File: config.mk
export PLATFORM = asap7
export DESIGN_NAME = list_fold_sum
export DESIGN_NICKNAME = d
export VERILOG_FILES = /design/src/rtl/list_fold_sum.sv
export SDC_FILE = /design/constraint.sdc
export NUM_CORES = 1
export LEC_CHECK = 0
export ABC_AREA = 1
export BUFFER_PORTS_ARGS = -buffer_cell BUFx2_ASAP7_75t_R
export CAP_MARGIN = 20
export CORE_AREA = 1.2 1.2 11.2 11.4
export CORNER = BC
export CTS_BUF_LIST = BUFx4_ASAP7_75t_R BUFx8_ASAP7_75t_R
export CTS_CLUSTER_DIAMETER = 25
export DETAILED_ROUTE_END_ITERATION = 10
export DIE_AREA = 0 0 12.4 12.6
export SYNTH_ARGS = -nofsm -noshare
export SYNTH_HDL_FRONTEND = slang
export SYNTH_SLANG_ARGS = --single-unit
File: constraint.sdc
# times in ps, capacitances in fF
create_clock -name clock -period 220 [get_ports clock]
set_input_delay 44 -clock clock [delete_from_list [all_inputs] [get_ports clock]]
set_output_delay 44 -clock clock [all_outputs]
set_load 1 [all_outputs]
File: src/rtl/list_fold_sum.sv
// list_fold_sum: consumes a req/ack/eol/value list stream and folds every
// element into a signed, wrapping running sum and an element count. It is
// started and held with ready; done marks a final result.
//
// Optional feature macro: LIST_FOLD_EMPTY_LIST_EN
//   When defined, list_eol is sampled in START so that an empty list finishes
//   without issuing any request. When undefined, the producer must supply at
//   least one element.
module list_fold_sum #(
  parameter int VALUE_WIDTH = 8,
  parameter int ACC_WIDTH   = 16,
  parameter int COUNT_WIDTH = 8
) (
  input  logic                   clock,
  input  logic                   reset,
  input  logic                   ready,
  output logic                   done,
  output logic [ACC_WIDTH-1:0]   result,
  output logic [COUNT_WIDTH-1:0] count,
  output logic                   list_req,
  input  logic                   list_ack,
  input  logic                   list_eol,
  input  logic [VALUE_WIDTH-1:0] list_value
);

  typedef enum logic [2:0] {
    IDLE  = 3'd0,
    START = 3'd1,
    REQ   = 3'd2,
    WAIT  = 3'd3,
    DONE  = 3'd4
  } state_t;

  state_t                 state_q, state_d;
  logic [ACC_WIDTH-1:0]   result_q, result_d;
  logic [COUNT_WIDTH-1:0] count_q, count_d;
  logic                   done_q, done_d;
  logic                   req_q, req_d;
  logic [ACC_WIDTH-1:0]   value_ext;

  // Sign-extend the element to accumulator width; the add then wraps naturally.
  assign value_ext = ACC_WIDTH'($signed(list_value));

  // Next-state and next-output decode; ready low overrides every state.
  always_comb begin
    state_d  = state_q;
    result_d = result_q;
    count_d  = count_q;
    if (!ready) begin
      state_d  = IDLE;
      result_d = '0;
      count_d  = '0;
    end else begin
      case (state_q)
        IDLE: begin
          result_d = '0;
          count_d  = '0;
          state_d  = START;
        end
        START: begin
`ifdef LIST_FOLD_EMPTY_LIST_EN
          // Producer outputs have settled: an eol here means an empty list.
          state_d = list_eol ? DONE : REQ;
`else
          state_d = REQ;
`endif
        end
        REQ:  state_d = WAIT;
        WAIT: begin
          if (list_ack) begin
            result_d = result_q + value_ext;
            count_d  = count_q + 1'b1;
            state_d  = list_eol ? DONE : REQ;
          end
        end
        DONE:    state_d = DONE;
        default: begin
          state_d  = IDLE;
          result_d = '0;
          count_d  = '0;
        end
      endcase
    end
    // Outputs are registered from the next state so they are glitch-free
    // and line up with the state register.
    done_d = (state_d == DONE);
    req_d  = (state_d == REQ);
  end

  // State and registered outputs; synchronous reset wins over everything.
  always_ff @(posedge clock) begin
    if (reset) begin
      state_q  <= IDLE;
      result_q <= '0;
      count_q  <= '0;
      done_q   <= 1'b0;
      req_q    <= 1'b0;
    end else begin
      state_q  <= state_d;
      result_q <= result_d;
      count_q  <= count_d;
      done_q   <= done_d;
      req_q    <= req_d;
    end
  end

  assign done     = done_q;
  assign result   = result_q;
  assign count    = count_q;
  assign list_req = req_q;

endmodule

### Word-level counts from Yosys, hierarchy flattened

Index checks and enable logic that the tools add are counted.
W data, S select, Z words.

* register bits: 29
* bits in latches: 0
* bits in writable memories: 0
* ROM bits: 0
* output and inout port bits: 26
* word-level logic and storage cells: 28
* memories: 0

* $add $sub $neg: 2
* $mul: 0
* divide/modulo/power cells: 0
* $lt $le $gt $ge: 0
* equal/unequal tests: 7
* shift-type cells: 0
* mux-type cells: 8
* bitwise operators: 2
* reduce and logical (&&, ||, !) cells: 4

Operators by type and width (number)
* $pmux W16 S2: 1
* $add A16 B16 Y16: 1
* $mux W16: 1
* $pmux W8 S2: 1
* $pmux W3 S5: 1
* $eq A3 B2 Y1 const B: 3
* $mux W3: 3
* $add A8 B1 Y8 const B: 1
* $mux W8: 1
* $eq A3 B3 Y1 const B: 2
* $eq A3 B1 Y1 const B: 1
* $logic_not A3 Y1: 1
* $reduce_or A3 Y1: 1
* $ne A2 B2 Y1 const B: 1
* $not A1 Y1: 2
* $reduce_and A2 Y1: 1
* $reduce_or A2 Y1: 1

### Depth between registers and ports, before layout

Gate-level depths: netlist of run 1.

* depth in word-level cells: 5
* mapped depth: 13
* depth with buffers taken out: 13

### Worst setup path before layout of run 1

Ideal clock, no wire load.

* path kind: flip-flop to flip-flop
* start: register result_q[0] (netlist: result[0])
* end: register result_q[12] (netlist: result[12])
* setup time: 11.6 ps
* arrival time: 195.7 ps
* required time: 208.4 ps
* path slack: 12.7 ps
* cell stages (with the launch flop): 14
* buffers on the path: 0
* path through: DFFHQNx1 -> INVx2 -> NAND2x1 -> INVx1 -> FAx1 -> INVx1 -> NAND2x1 -> AOI21x1 -> NAND2x1 -> INVx1 -> NAND2x1 -> NAND3x1 -> NAND2x1 -> AOI21x1

* longest elaborated chain between the ends: 3

RTL lines
* from (decl): line 35 `logic [ACC_WIDTH-1:0] result_q, result_d;`
* from (signal assigned): line 100 `result_q <= result_d;`
* $add A16 B16 Y16: line 71 `result_d = result_q + value_ext;`
* $mux W16: line 70 `if (list_ack) begin`
* $pmux W16 S2: line 54 `case (state_q)`

Every way passes these cells. The select of a mux whose other input is x is not followed.
A chain may end at the register's enable or synchronous reset.

### Final worst setup path of run 1

* start: register result_q[0] (netlist: result[0])
* end: register result_q[10] (netlist: result[10])

Same word-level chain as after synthesis.

==> metrics.md, run 1 <==
| Metric | Value |
|---|---|
| Syn_nets | 354 |
| Setup crit end | result[10]$_SDFFE_PP0P_ |
| Initial Util | 39.09% |
| M3 WL | 340 um |
| Drt first pass iters | 2 |
| Drt drc | 0 |
| Number of max-cap violations | 0 |
| HP Class | in -> reg |
| Worst path bufs/invs | 2 |
| Status | finished, final reports clean |
| Worst path max stage delay | approximately 42 ps |
| Leakage power | 29.84 nW |
| Reg-to-reg setup timing slack | about 11 ps |
| Post-detailed-route count of antenna-violating nets | 0 |
| CP top delay family | compound AO/OA/AOI/OAI gates |
| Synthesized flop and latch total | 28 |
| Slew @ Worst Pin | between 70 and 80 ps |
| # fillers | between 500 and 600 |
| Die width | about 12 um |
| CP Capture Type | flip-flop |
| Mapped Cells | 340 |
| Cell Area, Synth | a little under 40 um2 |
| WL M2 | 304 um |
| DR vias | 2686 |
| Iter 0 DRT Violations | 19 |
| Slowest cell on crit path | DFFHQNx1 |
| Most frequent cells in the layout | NAND2x1, INVx1, BUFx2 |
| Post-Route WL | 710 um |
| Area contributors post-synth | DFFHQNx1, NAND2x1, AOI21x1 |
| Slew headroom | 76.51% |
| IO Pins | 39 |
| Async set-reset flop share out of synthesis | 0% |
| Post-DP HPWL | 595.4 um |
| Site Rows | 37 |
| IO Port Bufs | 38 |
| First-pass GRT wire length | 1199 um |
| Most common cell after layout, fill and taps aside | NAND2x1 |
| CTS resizes | 0 |
| Clk slew on worst S/H paths | 25 ps |
| GR Util All Layers | 5.747% |
| Die height | 12.60 um |
| Setup WS pre-CTS | -2.628 ps |
| Vias in the first global route | 2746 |
| WP data required | 251 ps |
| Core area | about 100 um2 |
| CTS tree | done |
| Final setup viols | 0 |
| GRT Residual Overflow | 0 |
| Nets | between 400 and 500 |
| Inst Count DP | 461 |
| Top cell type's share of synthesized area | around a fifth |
| Worst hold margin | 18.45 ps |
| Vias per cell | 5.776 |
| Sequential Area | around 8.2 um2 |
| Most frequent CP cell | OAI21x1 |
| Area delta synth->final | 14.77% |
| Predominant post-synthesis flop cell | DFFHQNx1 |
| Share of the yosys chip area belonging to registers | 21.04% |
| WP depth | 10 |
| Power per cell area | 8521 nW/um2 |
| Cell Chain, Critical Path | INVx2 -> NAND2x1 -> INVx1 -> FAx1 -> NOR3x1 -> OAI21x1 -> OAI21x1 -> AOI21x1 -> OAI21x1 -> AOI21x1 |
| Share of layout cells above drive strength 1 | 29.92% |
| Slew Limit Fails | 0 |
| DIE AREA | about 160 um2 |
| Diodes inserted | 0 |
| Final period util | around 95% |
| Root Driver | BUFx4 |
| CTS Buf Count | 3 |
| Synth area leader | DFFHQNx1 |
| RD Place Congestion | 0.5595 |
| YS warnings | 1 |
| Critical path startpoint | result[0]$_SDFFE_PP0P_ |
| # H-tree levels | 1 |
| Reg2reg start | result[0]$_SDFFE_PP0P_ |
| CP Max Fanout | 5 |
| Startpoint types | flip-flop |
| FMAX | 4786 MHz |
| Clock sinks | 28 |
| Clk_skew | 3.115 ps |
| # hold bufs at CTS | 0 |
| Cell variety after synth | 33 |
| Crit path DAT | approximately 240 ps |
| Footprint of the multi-input gates | 26.58 um2 |
| Pin count of the biggest net entering global routing | 17 |
| Fin crit period | about 210 ps |
| Worst setup slack after layout | 11.08 ps |
| M4 Routed Length | 46 um |
| Final hold vios | 0 |
| Routed WL per cell | 1.527 um |
| R2R depth | 10 |
| WS Path Type | reg -> reg |
| Post-CTS Setup Bufs | 0 |
| Synth Area per Inst | approximately 0.11 um2 |
| RSZ-0062 raised after global routing | false |
| Clock Latency Late Sink | 43 ps |
| Non-Filler Instances | 465 |
| Max Root-Sink Buffers | 2 |
| Peak supply drop | roughly 4.1 mV |
| Worst reg2reg path endpoint | result[10]$_SDFFE_PP0P_ |
[synthesized netlist by cell type, drive strengths merged, types with 2 or more instances]
| master | count |
|---|---|
| INV | 63 |
| NAND2 | 60 |
| AOI21 | 36 |
| NOR2 | 33 |
| DFFHQN | 28 |
| OAI21 | 27 |
| AO21 | 18 |
| XOR2 | 16 |
| XNOR2 | 11 |
| AND2 | 10 |
| BUF | 8 |
| NAND3 | 7 |
| AND3 | 5 |
| AO32 | 3 |
| OA211 | 3 |
| OR2 | 3 |
| AND4 | 2 |
| OR3 | 2 |
[metal layers]
metal / GRT usage, % / vias to the layer above / part of all wire [%]
M3: 11.88 / 71 / 48
M7: 0 / - / 0
M2: 12.72 / 1432 / 43
M4: 2.193 / 18 / 6.5
M5: 1.054 / 0 / 2.5
M6: 0 / 0 / 0
M1: - / 1165 / -
[final cells by class]
cell class	instances	share of cell area, %
clock buffer	3	0.6876
clock inverter	1	0.1637
sequential	28	18.34
inverter	63	6.713
multi-input combinational	241	59.69
timing repair buffer	55	9.561
tap	74	4.846
[cells by family (layout without fill, tap and decap cells)]
kind of cell,after synthesis,in the layout,synth area share (%)
fa+ha+maj,1,1,0.5261
flops,28,28,21.04
buf+inv,71,122,10.45
simple gates,123,123,30.97
xor+xnor,27,27,11.24
compound gates,90,90,25.78
[tightest hold or removal path: stages]
cell and delay (ps):
BUFx2 12, NAND3x1 7, AND4x1 12
[state kept, by name, indices dropped and copies added, names as in the netlist]
name,count
count,8
list_req,1
result,16
state_q,3
[worst min-delay path by stage]
stage	start	endpoint	slack, ps	cells past startpoint
final	list_eol	state_q[1]$_SDFF_PP0_	18	3
after global placement	count[1]$_SDFFE_PP0P_	count[1]$_SDFFE_PP0P_	45	2
after global routing	list_eol	state_q[1]$_SDFF_PP0_	18	3
after CTS	list_eol	state_q[1]$_SDFF_PP0_	18	3
after detailed placement	count[1]$_SDFFE_PP0P_	count[1]$_SDFFE_PP0P_	46	2
after floorplan	count[1]$_SDFFE_PP0P_	count[1]$_SDFFE_PP0P_	44	2
[power breakdown]
group	leakage, nW	switching, mW	internal, mW
registers	4.62	0.00125	0.192
logic	24.9	0.0502	0.0332
clock network	0.277	0.0673	0.0359
total	29.8	0.119	0.261
[stage by stage]
step | setup TNS, ps | power, mW | cell area (um2) | util (%)
after floorplan | 0 | 0.2697 | 38.80 | -
after global placement | -0.4051 | 0.2839 | 44.15 | 44.48
after detailed placement | -2.628 | 0.2846 | 44.15 | 44.48
after CTS | 0 | 0.3826 | 44.53 | 44.86
after global routing | 0 | 0.3908 | 44.53 | 44.86
final | 0 | 0.3794 | 44.53 | 44.86
No activity file was read; power rests on OpenSTA's default activity.
==> run 2: changes to the inputs <==
Settings changed: CELL_PAD_IN_SITES_DETAIL_PLACEMENT set to 0, CELL_PAD_IN_SITES_GLOBAL_PLACEMENT set to 1, PLACE_DENSITY_LB_ADDON set to 0.1.
==> metrics.md, run 2 (synthesized netlist as in run 1, its figures left out) <==
| Metric | Value |
|---|---|
| Drt drc | 0 |
| Placed inst area | 44.03 um2 |
| Nets | slightly above 400 |
| Post-detailed-route count of antenna-violating nets | 0 |
| RD Place Congestion | 0.5781 |
| Slew headroom | 76.24% |
| Power per cell area | roughly 8600 nW/um2 |
| Setup tns final | 0 ps |
| Post-DP HPWL | 632.3 um |
| Final setup viols | 0 |
| Reg power frac | 50.8% |
| Status | finished, final reports clean |
| Area delta synth->final | 14.47% |
| Die width | 12.40 um |
| Site Rows | 37 |
| IO Pins | 39 |
| # hold bufs at CTS | 0 |
| Clk slew on worst S/H paths | 23 ps |
| Slew @ Worst Pin | 76.02 ps |
| Initial Util | 39.09% |
| # fillers | 604 |
| Clock sinks | 28 |
| Clock Latency Late Sink | around 43 ps |
| Share of layout cells above drive strength 1 | 29.56% |
| Die height | 12.60 um |
| Core area | roughly 100 um2 |
| CTS resizes | 0 |
| Vias per cell | between 5 and 6 |
| Most common cell after layout, fill and taps aside | NAND2x1 |
| Pin count of the biggest net entering global routing | 17 |
| Slew Limit Fails | 0 |
| CTS Buf Count | 3 |
| Post-CTS Setup Bufs | 0 |
| Final period util | 94.79% |
| Vias in the first global route | 2740 |
| Fin crit period | 208.5 ps |
| WP data required | 252 ps |
| CP Max Fanout | 5 |
| CP top delay family | compound AO/OA/AOI/OAI gates |
| RSZ-0062 raised after global routing | false |
| Largest register FFs | 16 |
| Iter 0 DRT Violations | 25 |
| Combinational Power Share | 21.9% |
| Routed WL per cell | approximately 1.6 um |
| HP Class | in -> reg |
| First-pass GRT wire length | 1261 um |
| Leakage power | ~30 nW |
| Switch Pwr | 119.6 uW |
| Clock Power Share | 27.3% |
| DR vias | about 2700 |
| Sw Share | 31.49% |
| Post-Route WL | about 750 um |
| Most frequent cells in the layout | NAND2x1, INVx1, BUFx2 |
| Drt first pass iters | 2 |
| Peak supply drop | 3.365 mV |
| Max Root-Sink Buffers | 2 |
| WS Path Type | reg -> reg |
| GR Util All Layers | under 10% |
| GRT Residual Overflow | 0 |
| DIE AREA | 156.2 um2 |
| FMAX | 4795 MHz |
| Number of max-cap violations | 0 |
| Root Driver | BUFx4 |
| Diodes inserted | 0 |
| Most frequent CP cell | OAI21x1 |
| Cell Chain, Critical Path | INVx2 -> NAND2x1 -> INVx1 -> FAx1 -> NOR3x1 -> OAI21x1 -> OAI21x1 -> AOI21x1 -> OAI21x1 -> AOI21x1 |
| CP Capture Type | flip-flop |
| Post-route cell area | about 44 um2 |
| Startpoint types | flip-flop |
| Slowest cell on crit path | DFFHQNx1 |
| Final hold vios | 0 |
| Worst path max stage delay | about 41 ps |
| Worst path bufs/invs | 2 |
| Crit path DAT | 240 ps |
| # H-tree levels | 1 |
| Clk_skew | 3.208 ps |
| CTS tree | done |
| IO Port Bufs | 38 |
| Internal | 260.1 uW |
==> run 2: cell count changes in the layout (fill, tap and decap cells not counted), sizes merged <==
cell	previous run	this run
BUF	58	56
==> run 2: final cells by class <==
| type | count | area, um2 | area share (%) |
|---|---|---|---|
| tap | 74 | 2.158 | 4.859 |
| multi-input combinational | 241 | 26.58 | 59.85 |
| sequential | 28 | 8.165 | 18.38 |
| inverter | 63 | 2.989 | 6.730 |
| timing repair buffer | 53 | 4.141 | 9.324 |
| clock buffer | 3 | 0.3062 | 0.6894 |
| clock inverter | 1 | 0.07290 | 0.1641 |
==> run 2: worst register-to-register path, stage by stage (launching register included) <==
cell,delay [ps]
DFFHQNx1,41
INVx2,11
NAND2x1,12
INVx1,10
FAx1,27
NOR3x1,22
OAI21x1,25
OAI21x1,16
AOI21x1,13
OAI21x1,11
AOI21x1,9
==> run 2: power by group through the flow <==
stage / Sequential [mW] / Combinational, mW / Clock [mW]
3_5_place_dp: 0.201 / 0.0837 / 0
3_3_place_gp: 0.201 / 0.0834 / 0
6_report: 0.193 / 0.0832 / 0.104
2_1_floorplan: 0.201 / 0.0690 / 0
4_1_cts: 0.193 / 0.0839 / 0.109
5_1_grt: 0.193 / 0.0872 / 0.112
==> run 2: layer usage <==
| metal | wire (um) | up-vias | global-route usage [%] | share of wire, % |
|---|---|---|---|---|
| M1 | - | 1160 | - | - |
| M2 | 314 | 1469 | 13.68 | 42 |
| M3 | 383 | 78 | 13.05 | 51 |
| M4 | 34 | 27 | 1.574 | 4.5 |
| M5 | 21 | 0 | 1.671 | 2.8 |
| M6 | 0 | 0 | 0 | 0 |
| M7 | 0 | - | 0 | 0 |
==> run 2: stage by stage <==
step                total power [mW]  instances  setup WS [ps]  hold WS [ps]  utilization, %
detailed placement            0.2845        459          3.118         45.40           44.36
finish                        0.3798        463          11.45         18.24           44.74
CTS                           0.3863        463          9.515         17.83           44.74
floorplan                     0.2697        340          12.66         44.04               -
global placement              0.2842        459          5.290         44.97           44.36
global route                  0.3922        463          1.223         18.43           44.74
==> run 2: worst paths after layout <==
check	from	slack, ps	to	cells after the start
worst max register to register	result[0]$_SDFFE_PP0P_	11	result[10]$_SDFFE_PP0P_	10
worst min-delay path	list_eol	18	state_q[1]$_SDFF_PP0_	3
worst max-delay path	result[0]$_SDFFE_PP0P_	11	result[10]$_SDFFE_PP0P_	10
worst min register to register	count[1]$_SDFFE_PP0P_	46	count[1]$_SDFFE_PP0P_	2
==> run 3: changes to the inputs <==
Clock period 220 ps to 180 ps, I/O delays scaled along.
==> metrics.md, run 3 (synthesized netlist as in run 1, its figures left out) <==
| Metric | Value |
|---|---|
| Status | finished, violations left |
| Failing checks | negative setup slack |
| Routed WL per cell | 1.508 um |
| Setup tns final | -119.2 ps |
| CTS tree | done |
| FMAX | 5024 MHz |
| Number of max-cap violations | 0 |
| Pin count of the biggest net entering global routing | 16 |
| Vias per cell | 5.654 |
| Startpoint types | flip-flop |
| Power per cell area | 9521 nW/um2 |
| Busiest grt layer | M3 |
| Drt first pass iters | 3 |
| RD Place Congestion | around 0.56 |
| Clk slew on worst S/H paths | 23 ps |
| Slew @ Worst Pin | a little under 80 ps |
| Drt drc | 0 |
| Clock Latency Late Sink | 42 ps |
| HP Class | in -> reg |
| Clk_skew | 2.323 ps |
| WL M2 | 309 um |
| GRT M2 Usage | 13.34% |
| M4 Use GR | roughly 1.9% |
| Vias in the first global route | 2999 |
| Final setup viols | 12 |
| Reg-to-reg setup timing slack | -19 ps |
| Hold EP | state_q[1]$_SDFF_PP0_ |
| # hold bufs at CTS | 0 |
| CTS Buf Count | 3 |
| Placed inst area | a little under 50 um2 |
| Diodes inserted | 0 |
| Reg2reg start | result[0]$_SDFFE_PP0P_ |
| Final core occ | 51.20% |
| GR Util All Layers | 6.435% |
| Die width | 12.40 um |
| # H-tree levels | 1 |
| Slew headroom | 75.83% |
| WP data required | 216 ps |
| Global Route M3 Usage | about 14% |
| DR vias | 2929 |
| RSZ-0062 raised after global routing | true |
| Site Rows | 37 |
| Post-DP HPWL | 657.4 um |
| Worst reg2reg path endpoint | result[6]$_SDFFE_PP0P_ |
| Nets | 460 |
| IO Port Bufs | 38 |
| # fillers | 621 |
| Worst path max stage delay | a little over 40 ps |
| Fin crit period | roughly 200 ps |
| Slew Limit Fails | 0 |
| Leakage power | approximately 38 nW |
| Critical path startpoint | result[0]$_SDFFE_PP0P_ |
| M3 WL | 401 um |
| Crit path DAT | between 200 and 250 ps |
| Initial Util | 39.09% |
| CP Capture Type | flip-flop |
| Clock sinks | 28 |
| First-pass GRT wire length | 1330 um |
| Most frequent CP cell | OAI21x1 |
| Iter 0 DRT Violations | 42 |
| Core area | 99.26 um2 |
| Slowest cell on crit path | DFFHQNx1 |
| Root Driver | BUFx4 |
| DIE AREA | 156.2 um2 |
| Min-delay src | list_eol |
| M4 Routed Length | 46 um |
| Largest register FFs | 16 |
| Post-route cell area | 50.83 um2 |
| Worst setup slack after layout | -19.04 ps |
| Post-Route WL | 781 um |
| Peak supply drop | 3.586 mV |
| Post-detailed-route count of antenna-violating nets | 0 |
| Most frequent cells in the layout | BUFx3, INVx1, NAND2x1 |
| Final hold vios | 0 |
| Most common cell after layout, fill and taps aside | BUFx3 |
| CP Max Fanout | 5 |
| IO Pins | 39 |
| Hold Path Cell Cnt | 3 |
| R2R depth | 10 |
| Max Root-Sink Buffers | 2 |
| Area delta synth->final | 31.00% |
| Cell Chain, Critical Path | INVx2 -> NAND2x1 -> INVx1 -> FAx1 -> NOR3x1 -> OAI21x1 -> BUFx3 -> OAI21x1 -> AO21x1 -> AOI21x1 |
| Die height | 12.60 um |
| Share of layout cells above drive strength 1 | 43.24% |
| Final period util | 110.6% |
| GRT Residual Overflow | 0 |
| WS Path Type | reg -> reg |
==> run 3: cell types whose count changed in the layout (fill, tap and decap cells not counted), sizes merged <==
cell	previous run	this run
BUF	56	112
INV	64	63
==> run 3: cell type report <==
cell class              count  area [um2]  share of cell area, %
repair buffers            109       9.521                  18.73
inverters                  63       3.047                  5.995
clock buffers               3      0.3062                 0.6024
flip-flops and latches     28       8.223                  16.18
well taps                  74       2.158                  4.246
multi-input cells         241       27.57                  54.25
==> run 3: per-layer routing <==
layer / vias to the layer above / share of wire, %
M1: 1273 / -
M5: 0 / 2.9
M3: 79 / 51
M7: - / 0
M2: 1548 / 40
M4: 29 / 5.9
M6: 0 / 0
==> run 3: metrics by stage <==
| stage | worst slack (ps) | hold slack [ps] | std cells | power, mW |
|---|---|---|---|---|
| after CTS | -21.03 | 11.43 | 517 | 0.4841 |
| after floorplan | -27.34 | 43.72 | 340 | 0.3338 |
| after detailed placement | -29.74 | 45.34 | 509 | 0.3713 |
| after global placement | -26.79 | 45.06 | 509 | 0.3711 |
| after global routing | -31.07 | 10.62 | 518 | 0.4969 |
| final | -19.04 | 11.47 | 518 | 0.4839 |
==> run 3: worst max path at each step <==
stage                                    to  cells past startpoint  slack (ps)
detailed placement  result[12]$_SDFFE_PP0P_                     13         -30
finish               result[6]$_SDFFE_PP0P_                     10         -19
global route        result[12]$_SDFFE_PP0P_                     13         -31
floorplan           result[12]$_SDFFE_PP0P_                     13         -27
global placement    result[12]$_SDFFE_PP0P_                     13         -27
CTS                 result[12]$_SDFFE_PP0P_                     12         -21
==> run 3: what timing repair did <==
item	in CTS	in global routing
setup buffers	7	3
setup endpoints to repair	20	22
resized for setup	9	12
cloned	0	0
pin swaps	30	34
==> run 3: critical path: cells and delay by family (launching register included) <==
kind | cells | cell delay [ps]
and+or+nand+nor | 2 | 32
buffers and inverters | 3 | 36
adders and majority gates | 1 | 27
AOI/OAI and AO/OA | 4 | 55
DFF | 1 | 42
==> run 3: power by group <==
| part | internal (mW) | switching, mW | leakage [nW] |
|---|---|---|---|
| clock network | 0.0408 | 0.0770 | 0.228 |
| registers | 0.234 | 0.00122 | 4.80 |
| logic | 0.0597 | 0.0709 | 32.8 |
